`config.mk`:
```
export PLATFORM = ihp-sg13g2
export DESIGN_NAME = vec_mem_loader
export DESIGN_NICKNAME = d
export VERILOG_FILES = /design/src/rtl/vec_mem_loader_pkg.sv /design/src/rtl/vec_row_packer.sv /design/src/rtl/vec_mem_loader.sv
export SDC_FILE = /design/constraint.sdc
export NUM_CORES = 1
export LEC_CHECK = 0
export ABC_CLOCK_PERIOD_IN_PS = 2560
export BUFFER_PORTS_ARGS = -buffer_cell sg13g2_buf_2
export CAP_MARGIN = 40
export CORE_AREA = 22 22 466 469
export CTS_BUF_LIST = sg13g2_buf_16
export DETAILED_ROUTE_END_ITERATION = 16
export DIE_AREA = 0 0 488 491
export PLACE_DENSITY = 0.56
export SLEW_MARGIN = 20
export SYNTH_ARGS = -nofsm -noshare
export SYNTH_HDL_FRONTEND = slang
export SYNTH_SLANG_ARGS = --single-unit
export TNS_END_PERCENT = 20
```
`constraint.sdc`:
```
create_clock -name clock -period 2.56 [get_ports clock]
set_input_delay 0.384 -clock clock [delete_from_list [all_inputs] [get_ports clock]]
set_output_delay 0.384 -clock clock [all_outputs]
set_load 0.01 [all_outputs]
```
`src/rtl/vec_mem_loader_pkg.sv`:
```
// Shared vector-unit types: host loader commands, loader FSM states and
// the data-memory write operation encoding.
package vec_mem_loader_pkg;

    localparam int unsigned WORD_BITS = 32;

    typedef enum logic [1:0] {
        CMD_LOAD_INST = 2'd0,
        CMD_LOAD_DATA = 2'd1,
        CMD_RUN       = 2'd2,
        CMD_DUMP      = 2'd3
    } VecLoaderCmd_t;

    typedef enum logic [2:0] {
        ST_IDLE      = 3'd0,
        ST_LOAD_INST = 3'd1,
        ST_LOAD_DATA = 3'd2,
        ST_WRITE     = 3'd3,
        ST_RUN       = 3'd4,
        ST_DUMP_READ = 3'd5,
        ST_DUMP_SEND = 3'd6
    } VecLoaderState_t;

    // DMEM_WR_NONE is the idle (no-op) encoding.
    typedef enum logic [1:0] {
        DMEM_WR_NONE = 2'd0,
        DMEM_WR_ROW  = 2'd1
    } VecDataMemWriteOp_t;

    // Increment that sticks at all-ones instead of wrapping.
    function automatic logic [31:0] sat_inc32(input logic [31:0] value);
        return (value == 32'hFFFF_FFFF) ? value : value + 32'd1;
    endfunction

endpackage

```
`src/rtl/vec_row_packer.sv`:
```
// WIDTH x 32-bit row buffer. Shifting moves every lane down by one and
// inserts the new word at the top lane, so after WIDTH shifts the first
// word sits in lane 0 (serial-in pack); lane 0 is also the serial output.
// A parallel load captures a whole row at once for the dump path.
module vec_row_packer #(
    parameter int WIDTH = 16
) (
    input  logic                  clock,
    input  logic                  shift,
    input  logic                  load,
    input  logic [31:0]           in_word,
    input  logic [WIDTH*32-1:0]   load_row,
    output logic [WIDTH*32-1:0]   row
);

    // Parallel load wins over shift; otherwise shift one lane toward lane 0.
    // NOTE: pure datapath storage, every row is fully rewritten before it
    // is consumed, so it carries no reset.
    always_ff @(posedge clock) begin
        if (load) begin
            row <= load_row;
        end else if (shift) begin
            row <= {in_word, row[WIDTH*32-1:32]};
        end
    end

endmodule

```
`src/rtl/vec_mem_loader.sv`:
```
// Host-side loader for the vector unit: streams instructions and data rows
// into the memories, runs VecControl until it signals done, and dumps data
// rows back to the host one 32-bit lane at a time.
module vec_mem_loader
    import vec_mem_loader_pkg::*;
#(
    parameter int WIDTH                = 16,
    parameter int INST_MEM_ADDR_SIZE   = 32,
    parameter int DATA_MEM_ADDR_SIZE   = 32,
    parameter int INST_MEM_WIDTH_BYTES = 16
) (
    input  logic                            clock,
    input  logic                            reset,
    input  VecLoaderCmd_t                   host_cmd,
    input  logic [31:0]                     host_cmd_addr,
    input  logic [31:0]                     host_cmd_len,
    input  logic                            host_cmd_valid,
    output logic                            host_cmd_ready,
    input  logic [31:0]                     host_in_data,
    input  logic                            host_in_valid,
    output logic                            host_in_ready,
    output logic [31:0]                     host_out_data,
    output logic                            host_out_valid,
    input  logic                            host_out_ready,
    output logic                            inst_mem_write_en,
    output logic [INST_MEM_ADDR_SIZE-1:0]   inst_mem_write_addr,
    output logic [8*INST_MEM_WIDTH_BYTES-1:0] inst_mem_data_in,
    output VecDataMemWriteOp_t              data_mem_write_op,
    output logic [DATA_MEM_ADDR_SIZE-1:0]   data_mem_write_addr,
    output logic [WIDTH*32-1:0]             data_mem_data_in,
    output logic [DATA_MEM_ADDR_SIZE-1:0]   data_mem_read_addr,
    input  logic [WIDTH*32-1:0]             data_mem_data_out,
    output logic                            ctrl_reset,
    input  logic                            ctrl_done,
    output logic                            busy,
    output logic [31:0]                     run_cycles
);

    localparam int INST_BEATS = INST_MEM_WIDTH_BYTES / 4;
    localparam int CNT_W      = (WIDTH > 1) ? $clog2(WIDTH) : 1;
    localparam logic [CNT_W-1:0] LAST_INST_BEAT = CNT_W'(INST_BEATS - 1);
    localparam logic [CNT_W-1:0] LAST_LANE      = CNT_W'(WIDTH - 1);

    VecLoaderState_t      state, state_next;
    logic [31:0]          addr;
    logic [31:0]          remaining;
    logic [CNT_W-1:0]     cnt;
    logic                 load_inst;
    logic [WIDTH*32-1:0]  row_buf;

    logic cmd_fire, pk_shift, pk_load, beat_last, row_done;

    vec_row_packer #(.WIDTH(WIDTH)) u_packer (
        .clock    (clock),
        .shift    (pk_shift),
        .load     (pk_load),
        .in_word  (host_in_data),
        .load_row (data_mem_data_out),
        .row      (row_buf)
    );

    // State register; reset drops straight back to IDLE.
    // NOTE: sequential state uses non-blocking assignments only, so every
    // flop samples the values from before the edge.
    always_ff @(posedge clock or negedge reset) begin
        if (!reset) state <= ST_IDLE;
        else        state <= state_next;
    end

    // Next-state and handshake/strobe decode.
    // NOTE: every output of this block gets a default first, so no path
    // leaves a signal unassigned and no latch is inferred.
    always_comb begin
        state_next        = state;
        host_cmd_ready    = 1'b0;
        host_in_ready     = 1'b0;
        host_out_valid    = 1'b0;
        inst_mem_write_en = 1'b0;
        data_mem_write_op = DMEM_WR_NONE;
        cmd_fire          = 1'b0;
        pk_shift          = 1'b0;
        pk_load           = 1'b0;
        beat_last         = 1'b0;
        row_done          = 1'b0;
        case (state)
            ST_IDLE: begin
                host_cmd_ready = 1'b1;
                if (host_cmd_valid) begin
                    cmd_fire = 1'b1;
                    case (host_cmd)
                        CMD_LOAD_INST: state_next = ST_LOAD_INST;
                        CMD_LOAD_DATA: state_next = ST_LOAD_DATA;
                        CMD_RUN:       state_next = ST_RUN;
                        default:       state_next = ST_DUMP_READ;
                    endcase
                end
            end
            ST_LOAD_INST, ST_LOAD_DATA: begin
                beat_last = (state == ST_LOAD_INST) ? (cnt == LAST_INST_BEAT)
                                                    : (cnt == LAST_LANE);
                if (remaining == 32'd0) begin
                    state_next = ST_IDLE;
                end else begin
                    host_in_ready = 1'b1;
                    if (host_in_valid) begin
                        pk_shift = 1'b1;
                        if (beat_last) state_next = ST_WRITE;
                    end
                end
            end
            ST_WRITE: begin
                row_done = 1'b1;
                if (load_inst) inst_mem_write_en = 1'b1;
                else           data_mem_write_op = DMEM_WR_ROW;
                if (remaining == 32'd1) state_next = ST_IDLE;
                else if (load_inst)     state_next = ST_LOAD_INST;
                else                    state_next = ST_LOAD_DATA;
            end
            ST_RUN: begin
                if (ctrl_done) state_next = ST_IDLE;
            end
            ST_DUMP_READ: begin
                if (remaining == 32'd0) begin
                    state_next = ST_IDLE;
                end else begin
                    pk_load    = 1'b1;
                    state_next = ST_DUMP_SEND;
                end
            end
            ST_DUMP_SEND: begin
                host_out_valid = 1'b1;
                beat_last      = (cnt == LAST_LANE);
                if (host_out_ready) begin
                    pk_shift = 1'b1;
                    if (beat_last) begin
                        row_done   = 1'b1;
                        state_next = (remaining == 32'd1) ? ST_IDLE : ST_DUMP_READ;
                    end
                end
            end
            default: state_next = ST_IDLE;
        endcase
    end

    // Command latch, beat/lane counter, row address stepping and run timer.
    always_ff @(posedge clock or negedge reset) begin
        if (!reset) begin
            addr       <= 32'd0;
            remaining  <= 32'd0;
            cnt        <= '0;
            load_inst  <= 1'b0;
            run_cycles <= 32'd0;
        end else begin
            if (cmd_fire) begin
                addr      <= host_cmd_addr;
                remaining <= host_cmd_len;
                cnt       <= '0;
                load_inst <= (host_cmd == CMD_LOAD_INST);
                if (host_cmd == CMD_RUN) run_cycles <= 32'd0;
            end
            if (pk_shift) cnt <= beat_last ? '0 : cnt + CNT_W'(1);
            // Address wraps silently at the top of the address space.
            if (row_done) begin
                addr      <= addr + 32'd1;
                remaining <= remaining - 32'd1;
            end
            if (state == ST_RUN) run_cycles <= sat_inc32(run_cycles);
        end
    end

    // The instruction occupies the top INST_BEATS lanes after packing,
    // with its first beat in the lowest bits of that slice.
    assign inst_mem_data_in    = row_buf[WIDTH*32-1 -: 8*INST_MEM_WIDTH_BYTES];
    assign inst_mem_write_addr = addr[INST_MEM_ADDR_SIZE-1:0];
    assign data_mem_write_addr = addr[DATA_MEM_ADDR_SIZE-1:0];
    assign data_mem_read_addr  = addr[DATA_MEM_ADDR_SIZE-1:0];
    assign data_mem_data_in    = row_buf;
    assign host_out_data       = row_buf[31:0];
    assign ctrl_reset          = (state != ST_RUN);
    assign busy                = (state != ST_IDLE);

endmodule
```
# ---- Yosys cells after proc, flatten, opt, wreduce, memory -nomap -nowiden
# Index checks and enable logic that the tools add are counted.
dict set report totals {
  regBits 616
  input_bits 616
  out_inout_bits 808
  elab_cells 89
}
dict set report op_classes {
  addsub 4
  n_eq_ne 20
  muxes 46
  n_reduce_logical 12
}
# operator count
set ops {}
lappend ops {{$mux 512} 2}
lappend ops {{$mux 32} 8}
lappend ops {{$add 32x1->32 const B} 2}
lappend ops {{$eq 32x1->1 const B} 1}
lappend ops {{$eq 32x32->1 const B} 1}
lappend ops {{$logic_not 32->1} 1}
lappend ops {{$sub 32x1->32 const B} 1}
lappend ops {{$mux 3} 9}
lappend ops {{$pmux 3 s6} 1}
lappend ops {{$mux 1} 17}
lappend ops {{$mux 4} 3}
lappend ops {{$ne 2x2->1 const B} 5}
lappend ops {{$reduce_bool 2->1} 5}
lappend ops {{$eq 3x3->1 const B} 3}
lappend ops {{$ne 3x3->1 const B} 3}
lappend ops {{$pmux 3 s3} 1}
lappend ops {{$eq 3x2->1 const B} 2}
lappend ops {{$pmux 1 s2} 3}
lappend ops {{$reduce_and 6->1} 1}
lappend ops {{$add 4x1->4 const B} 1}
lappend ops {{$eq 4x2->1 const B} 1}
lappend ops {{$eq 4x4->1 const B} 1}
lappend ops {{$mux 2} 2}
lappend ops {{$eq 3x1->1 const B} 1}
lappend ops {{7 further kinds} 7}

# ---- Logic depth before layout (Yosys ltp)
# Gate-level depths: netlist of run 1.
dict set report logic_depth {
  ltp_word 6
  ltp_mapped 12
  depth_no_buf 6
}

# ---- Modules after synthesis
# From an unflattened synthesis of run 1, not the netlist that was laid out.
dict set report unflattened {
  hier_cells 2665
  hier_area_um2 59767.5
}
# module instances cells_per_inst area_each_um2 seq_area_each_um2
set modules_own_cells {}
lappend modules_own_cells {vec_row_packer 1 1655 46648.2 25082.3}
lappend modules_own_cells {vec_mem_loader 1 1010 13119.3 5094.8}

# ---- Least setup slack after synthesis of run 1
# OpenSTA, ideal clock, no wires.
dict set report synth_path {
  path_type {register to register}
  start {register remaining[2]}
  end {register cnt[2]}
  setup_time_ns 0.119
  t_arrival_ns 1.377
  required_ns 2.441
  setup_slack_ns 1.064
  stages_incl_launch_ff 12
  n_path_buf 5
  synth_period_minus_slack_ns 1.496
  path_cell_list {dfrbpq_1 > buf_2 > nor3_2 > nand4_1 > buf_4 > nor4_2 > nand2b_1 > buf_8 > buf_16 > buf_16 > mux2_1 > a21o_1}
}
dict set report synth_between {
  elab_chain_cells 4
  word_cells_on_any_way 5
  classes_between {3 x mux; 2 x reduce/logical}
}
# item line_no
set synth_rtl {}
lappend synth_rtl {{start: declaration} vec_mem_loader.sv:46} ;# logic [31:0] remaining;
lappend synth_rtl {{start signal: assignment} vec_mem_loader.sv:156} ;# remaining <= host_cmd_len;
lappend synth_rtl {{start signal: assignment} vec_mem_loader.sv:165} ;# remaining <= remaining - 32'd1;
lappend synth_rtl {{$logic_not 32->1 (*)} vec_mem_loader.sv:101} ;# if (remaining == 32'd0) begin
lappend synth_rtl {{$mux 1 (*)} vec_mem_loader.sv:101}
lappend synth_rtl {{$pmux 1 s2 (*)} vec_mem_loader.sv:85} ;# case (state)
lappend synth_rtl {{$mux 4 / $reduce_bool 2->1 (equally long branches)} n/a}
lappend synth_rtl {{end signal: assignment} vec_mem_loader.sv:161} ;# if (pk_shift) cnt <= beat_last ? '0 : cnt + CNT_W'(1);
lappend synth_rtl {{end: declaration} vec_mem_loader.sv:47} ;# logic [CNT_W-1:0] cnt;
# Mark *: on every way between the ends. The rest lies on a longest branch, timed or not.
# A chain may end at the register's enable or synchronous reset.

# ---- Worst setup path in the final report of run 1
dict set report layout_path {
  start {register remaining[23]}
  end {register u_packer.row[21]}
}
dict set report layout_between {
  elab_chain_cells 4
  word_cells_on_any_way 7
  classes_between {5 x mux; 2 x reduce/logical}
}
# item line_no
set layout_rtl {}
lappend layout_rtl {{$logic_not 32->1 (*)} {vec_mem_loader.sv:101, vec_mem_loader.sv:123}}
lappend layout_rtl {{$mux 1 (on tied branches)} {vec_mem_loader.sv:101, vec_mem_loader.sv:123}}
lappend layout_rtl {{$pmux 1 s2 / $mux 1 (equally long branches)} vec_mem_loader.sv:85}
lappend layout_rtl {{$reduce_bool 2->1 (no source line) / $mux 512 (equally long branches)} n/a}
lappend layout_rtl {{end signal: assignment} vec_row_packer.sv:21} ;# row <= load_row;
lappend layout_rtl {{end signal: assignment} vec_row_packer.sv:23} ;# row <= {in_word, row[WIDTH*32-1:32]};
lappend layout_rtl {{end: declaration} vec_row_packer.sv:13} ;# output logic [WIDTH*32-1:0] row
# Marks and branches as above.

==> flow_summary.ini, run 1 <==
[outcome]
status = finished, violations left
failed_checks = max-fanout violations

[sta]
period_share = 0.830
slew_violations = 0
relSlewSlack = 0.790
fin_hold_ws_ns = 0.199
setup_violations = 0
clock_skew_ns = 0.0101
fanout_violations = 1
max_slew.worst_pin.slew_ns = 0.525
finalSetupTns_ns = 0
fin_crit_ns = 2.12
finalHoldViolCount = 0
grt_setup_unrepaired = false
max_freq_ghz = 0.471

[finish]
final_common_cell = buf_2
drive_above_1_share = 0.274
antenna_cells = 0
nNetsFinal = 6374
layout.cells.most_common_list = buf_2 (1455), dfrbpq_1 (616), nand2_1 (592)
fill_cells = 12900
syn_to_final_growth_pct = 30.7

[clock_network]
clk_path_buf_depth = 3
cts_sinks = 616
post_cts_resized = 0
cts_root_buf = buf_16
cts_tree = done
hold_buffers = 0
cts_made_buffers = 95
postCtsSetupRepairBufs = 0
cts_max_level = 4
clk_pin_slew_ns = 0.03
insertion_delay_ns = 0.35

[synth]
synth_top_area_share = 0.510
syn_area_per_cell_um2 = 15.4
ys_seq_area_frac = 0.510
synth-seq-cells = 616
synth_flop_cell = dfrbpq_1
netlist_area_um2 = 59200
syn_inst = 3843
yosys.area.top_type = dfrbpq_1
yosysWarnings = 1
synth_cell_types = 34
synth_area_leaders = dfrbpq_1 (51%), a22oi_1 (9.9%), a21oi_1 (8.7%), nand2_1 (7.3%), inv_1 (5.0%)

[die]
rows = 118
io_pins = 1424
core_area_um2 = 198000
die_h_um = 491
die_w_um = 488
die_area_um2 = 240000
start_util = 0.299
tap_cells = 0

[min_path]
hp-class = input port to register

[route]
dr_wl_metal3_um = 112000
routed_via_density = 5.90
wl_metal2_um = 124000
wl_metal4_um = 9160
drt_wl_total_um = 245000
ant_nets = 0
firstDrtPassIters = 5
post_drt_wl_per_cell_um = 42.5
drc = 0
num_vias = 34000
drt_iter0_drc = 2499

[global_route]
grt_pass1_wl_um = 323000
use_metal2 = 0.305
grt_overflow = 0
grt_max_degree = 17
metal3_usage = 0.207
use_metal4 = 0.00250
track_usage = 0.126
top_usage_layer = Metal2
antenna_found_initial = 3
grt_pass1_vias = 33400

[placed_design]
globalplace.congestion = 0.679
port_buffers = 1422
hpwl_um = 212000

[setup_path]
cp.arrival_ns = 2.35
critPathRequiredTime_ns = 2.78
max_stage_delay_ns = 0.28
start_kind = register
end_kind = register
path_max_fanout = 8
worstPathCellList = nor4_1 > nand3_1 > nor2_1 > a21oi_1 > buf_4 > buf_1 > buf_1 > buf_1 > buf_1 > a21oi_1 > a22oi_1
path_class = register to register
cp_common_cell = buf_1
crit_slowest_cell = nand3_1

[power_and_ir_drop]
pwr-share-comb = 0.323
p_sw_frac = 0.338
power_mw = 46.1
power.leakage_nw = 7910
power_density_nw_per_um2 = 597
pwr-share-seq = 0.489
p_int_mw = 30.5
ir_drop_v = 0.0153
clkPwrFrac = 0.188
netSwitchingPower_mw = 15.6

[flow_run]
drv_cap = 0
==> power groups by stage <==
stage          clock network, mW  logic [mW]  registers [mW]
6_report                    8.68        14.9            22.5
5_1_grt                     9.07        16.2            23.0
4_1_cts                     8.73        14.9            22.6
3_5_place_dp                   0        14.9            22.6
3_3_place_gp                   0        14.8            22.6
2_1_floorplan                  0        8.17            21.4
==> final cells by class <==
| cell class | instances | area, µm² | share of cell area |
|---|---|---|---|
| Sequential cell | 616 | 30200 | 0.390 |
| Multi-Input combinational cell | 2115 | 19500 | 0.252 |
| Timing Repair Buffer | 1873 | 16500 | 0.213 |
| Clock buffer | 98 | 4450 | 0.0575 |
| Tie cell | 513 | 3720 | 0.0481 |
| Inverter | 544 | 2960 | 0.0383 |
| Clock inverter | 1 | 7.26 | 0.0000939 |
==> worst paths after layout <==
path                       depth (start not counted)                 to              startpoint  slack, ns
max in group asynchronous                          4     run_cycles[30]                   reset       1.65
setup / recovery                                  11   u_packer.row[21]           remaining[23]       0.44
hold / removal                                     3  u_packer.row[224]  data_mem_data_out[224]       0.20
setup reg to reg                                  11   u_packer.row[21]           remaining[23]       0.44
hold reg to reg                                    2      remaining[25]           remaining[25]       0.30
min in group asynchronous                          2       remaining[7]                   reset       0.38
==> state kept, by name, summed over array words and instances (netlist names) <==
signal              cells
state                   3
u_packer.row          512
remaining              32
run_cycles             32
load_inst               1
cnt                     4
data_mem_read_addr     32
==> routing by layer <==
metal / vias to the layer above / part of all wire
Metal4: 10 / 0.037
Metal3: 1116 / 0.46
Metal5: - / 0.00038
Metal2: 16300 / 0.51
Metal1: 16500 / -
==> kinds of logic after synthesis <==
logic type,after synthesis,synth area share
buf+inv,1110,0.160
flops,616,0.510
mux,5,0.00153
other cells,2,0.000245
compound gates,1233,0.207
simple gates,871,0.119
xor+xnor,6,0.00147
==> stage by stage <==
stage | worst slack, ns | cell area [µm²] | util | instances
after global routing | 0.224 | 77300 | 0.391 | 5760
after CTS | 0.401 | 77300 | 0.391 | 5760
after global placement | 0.450 | 72900 | 0.368 | 5661
after floorplan | 1.06 | 62900 | - | 4354
after detailed placement | 0.402 | 72900 | 0.368 | 5661
final | 0.436 | 77300 | 0.391 | 5760
==> Yosys cell counts, drive strengths merged (5+ instances only) <==
cell    count
a221oi     10
nand3b      9
nand4      24
and4        8
a21o       17
or3         9
nor4       15
dfrbpq    616
nor3       27
and3       15
or2         9
o21ai      99
inv       544
nand2     592
a22oi     541
a21oi     566
mux2        5
and2       25
nand3      58
nor2       55
nand2b     11
nor2b      11
buf       566
==> worst max-delay path, delay by kind of cell (launching register included) <==
family / cells / cell delay (ns)
AO/OA/AOI/OAI: 3 / 0.30
buffers and inverters: 5 / 0.81
flip-flops: 1 / 0.21
AND/OR/NAND/NOR: 3 / 0.67
(Power assumes the default switching activity.)
==> inputs of run 2 (changes only) <==
- ABC_CLOCK_PERIOD_IN_PS: 2560 -> 2000
- clock period: 2.56 -> 2 ns (I/O delays scaled with it)
==> flow_summary.ini, run 2 (same netlist as run 1, synthesis figures left out) <==
[route]
ant_nets = 0
wl_metal2_um = 127000
firstDrtPassIters = 5
num_vias = 37300
routed_via_density = 5.90
dr_wl_metal3_um = 114000
drt_iter0_drc = 3280
drt_wl_total_um = 256000
drc = 0
post_drt_wl_per_cell_um = 40.6
wl_metal4_um = 15000

[power_and_ir_drop]
netSwitchingPower_mw = 20.9
p_sw_frac = 0.333
ir_drop_v = 0.0269
power.leakage_nw = 7530
pwr-share-comb = 0.361
clkPwrFrac = 0.178
power_density_nw_per_um2 = 712
pwr-share-seq = 0.462
p_int_mw = 41.8

[finish]
nNetsFinal = 6930
fill_cells = 11900
layout.cells.most_common_list = buf_2 (1512), dfrbpq_1 (609), nand2_1 (577)
drive_above_1_share = 0.289
fin_util = 0.445
multi_input_area_um2 = 19900
largest_register_ffs = 512
largest-register = u_packer.row
regArea_um2 = 30200
syn_to_final_growth_pct = 48.7
instances_no_fill = 6317
antenna_cells = 0
final_common_cell = buf_2

[global_route]
grt_overflow = 0
grt_pass1_vias = 34100
antenna_found_initial = 4
grt_pass1_wl_um = 326000
grt_max_degree = 17
track_usage = 0.127

[sta]
period_share = 0.975
finalHoldViolCount = 0
grt_setup_unrepaired = true
fin_crit_ns = 1.95
fin_hold_ws_ns = 0.145
setup_violations = 0
max_slew.worst_pin.slew_ns = 0.428
clock_skew_ns = 0.0842
fin_ws_ns = 0.0503
fanout_violations = 1
relSlewSlack = 0.829
slew_violations = 0
max_freq_ghz = 0.513

[placed_design]
pre_cts_slack_ns = 0.0511
globalplace.congestion = 0.686
dp_cells = 5718
hpwl_um = 213000
port_buffers = 1422

[die]
start_util = 0.299
die_w_um = 488
die_area_um2 = 240000
die_h_um = 491
core_area_um2 = 198000
io_pins = 1424
tap_cells = 0
rows = 118

[outcome]
status = finished, violations left
failed_checks = max-fanout violations

[flow_run]
drv_cap = 0

[clock_network]
clk_pin_slew_ns = 0.03
insertion_delay_ns = 0.41
cts_root_buf = buf_16
cts_sinks = 616
cts_max_level = 4
clk_path_buf_depth = 3
cts_tree = done
cts_made_buffers = 95

[setup_path]
path_max_fanout = 8
end_kind = register
start_kind = register
critPathRequiredTime_ns = 2.28
cp.arrival_ns = 2.23
path_class = register to register

[min_path]
hp-class = input port to register
==> run 2: cell count changes in the layout (fill, tap and decap cells not counted), moves of 15 or more <==
cell / before / now
a21oi_2: 0 / 53
buf_8: 11 / 59
a21oi_1: 566 / 513
dlygate4sd3_1: 0 / 473
buf_4: 8 / 42
nand2_2: 0 / 15
buf_1: 398 / 320
buf_2: 1455 / 1512
nand2_1: 592 / 577
buf_16: 99 / 121
==> run 2: critical path, cell delays in order (launching register included) <==
cell and delay (ns):
dfrbpq_2 0.19, nor4_2 0.23, nand4_1 0.26, buf_1 0.13, nor4_2 0.17, nand2b_2 0.17
buf_16 0.10, buf_2 0.09, buf_8 0.09, buf_4 0.12, buf_2 0.10, a21oi_1 0.07
a22oi_1 0.09
==> run 2: worst paths after layout <==
check,start,end,slack [ns],cells after the start
worst max-delay path,remaining[19],u_packer.row[498],0.05,12
worst min-delay path,data_mem_data_out[307],u_packer.row[307],0.14,3
worst max register to register,remaining[19],u_packer.row[498],0.05,12
worst min register to register,u_packer.row[98],u_packer.row[66],0.26,2
max in group asynchronous,reset,data_mem_read_addr[4],0.82,4
min in group asynchronous,reset,remaining[31],0.66,3
==> run 2: layout make-up <==
type	count	share of cell area
inverters	544	0.0337
flip-flops and latches	616	0.343
multi-input cells	2115	0.226
tie cells	513	0.0423
clock buffers	98	0.0505
repair buffers	2429	0.305
clock inverters	2	0.000124
==> run 2: power groups by stage <==
| stage | logic [mW] | registers (mW) | clock network, mW |
|---|---|---|---|
| detailed placement | 19.6 | 29.0 | 0 |
| finish | 22.6 | 29.0 | 11.1 |
| floorplan | 10.5 | 27.4 | 0 |
| global route | 24.3 | 29.5 | 11.8 |
| CTS | 19.7 | 28.9 | 11.2 |
| global placement | 19.5 | 28.9 | 0 |
==> run 2: through the flow <==
stage	cell area, µm²	setup TNS (ns)	power, mW
after global routing	88000	-43.18	65.5
after detailed placement	73800	0	48.6
final	88000	0	62.7
after CTS	78900	0	59.8
after floorplan	62900	0	37.8
after global placement	73700	0	48.4
==> run 2: what timing repair did <==
item                                    in CTS  in global routing
hold buffers                                43                430
endpoints found under the hold margin       41                411
setup buffers                                0                 27
gates resized for setup                      0                317
endpoints found under the setup margin       0                460
==> run 2: per-layer routing <==
| layer | GRT usage | up-vias | share of wire |
|---|---|---|---|
| Metal1 | - | 17600 | - |
| Metal2 | 0.304 | 18000 | 0.50 |
| Metal3 | 0.209 | 1634 | 0.45 |
| Metal4 | 0.00453 | 23 | 0.059 |
| Metal5 | 0.000509 | - | 0.00054 |
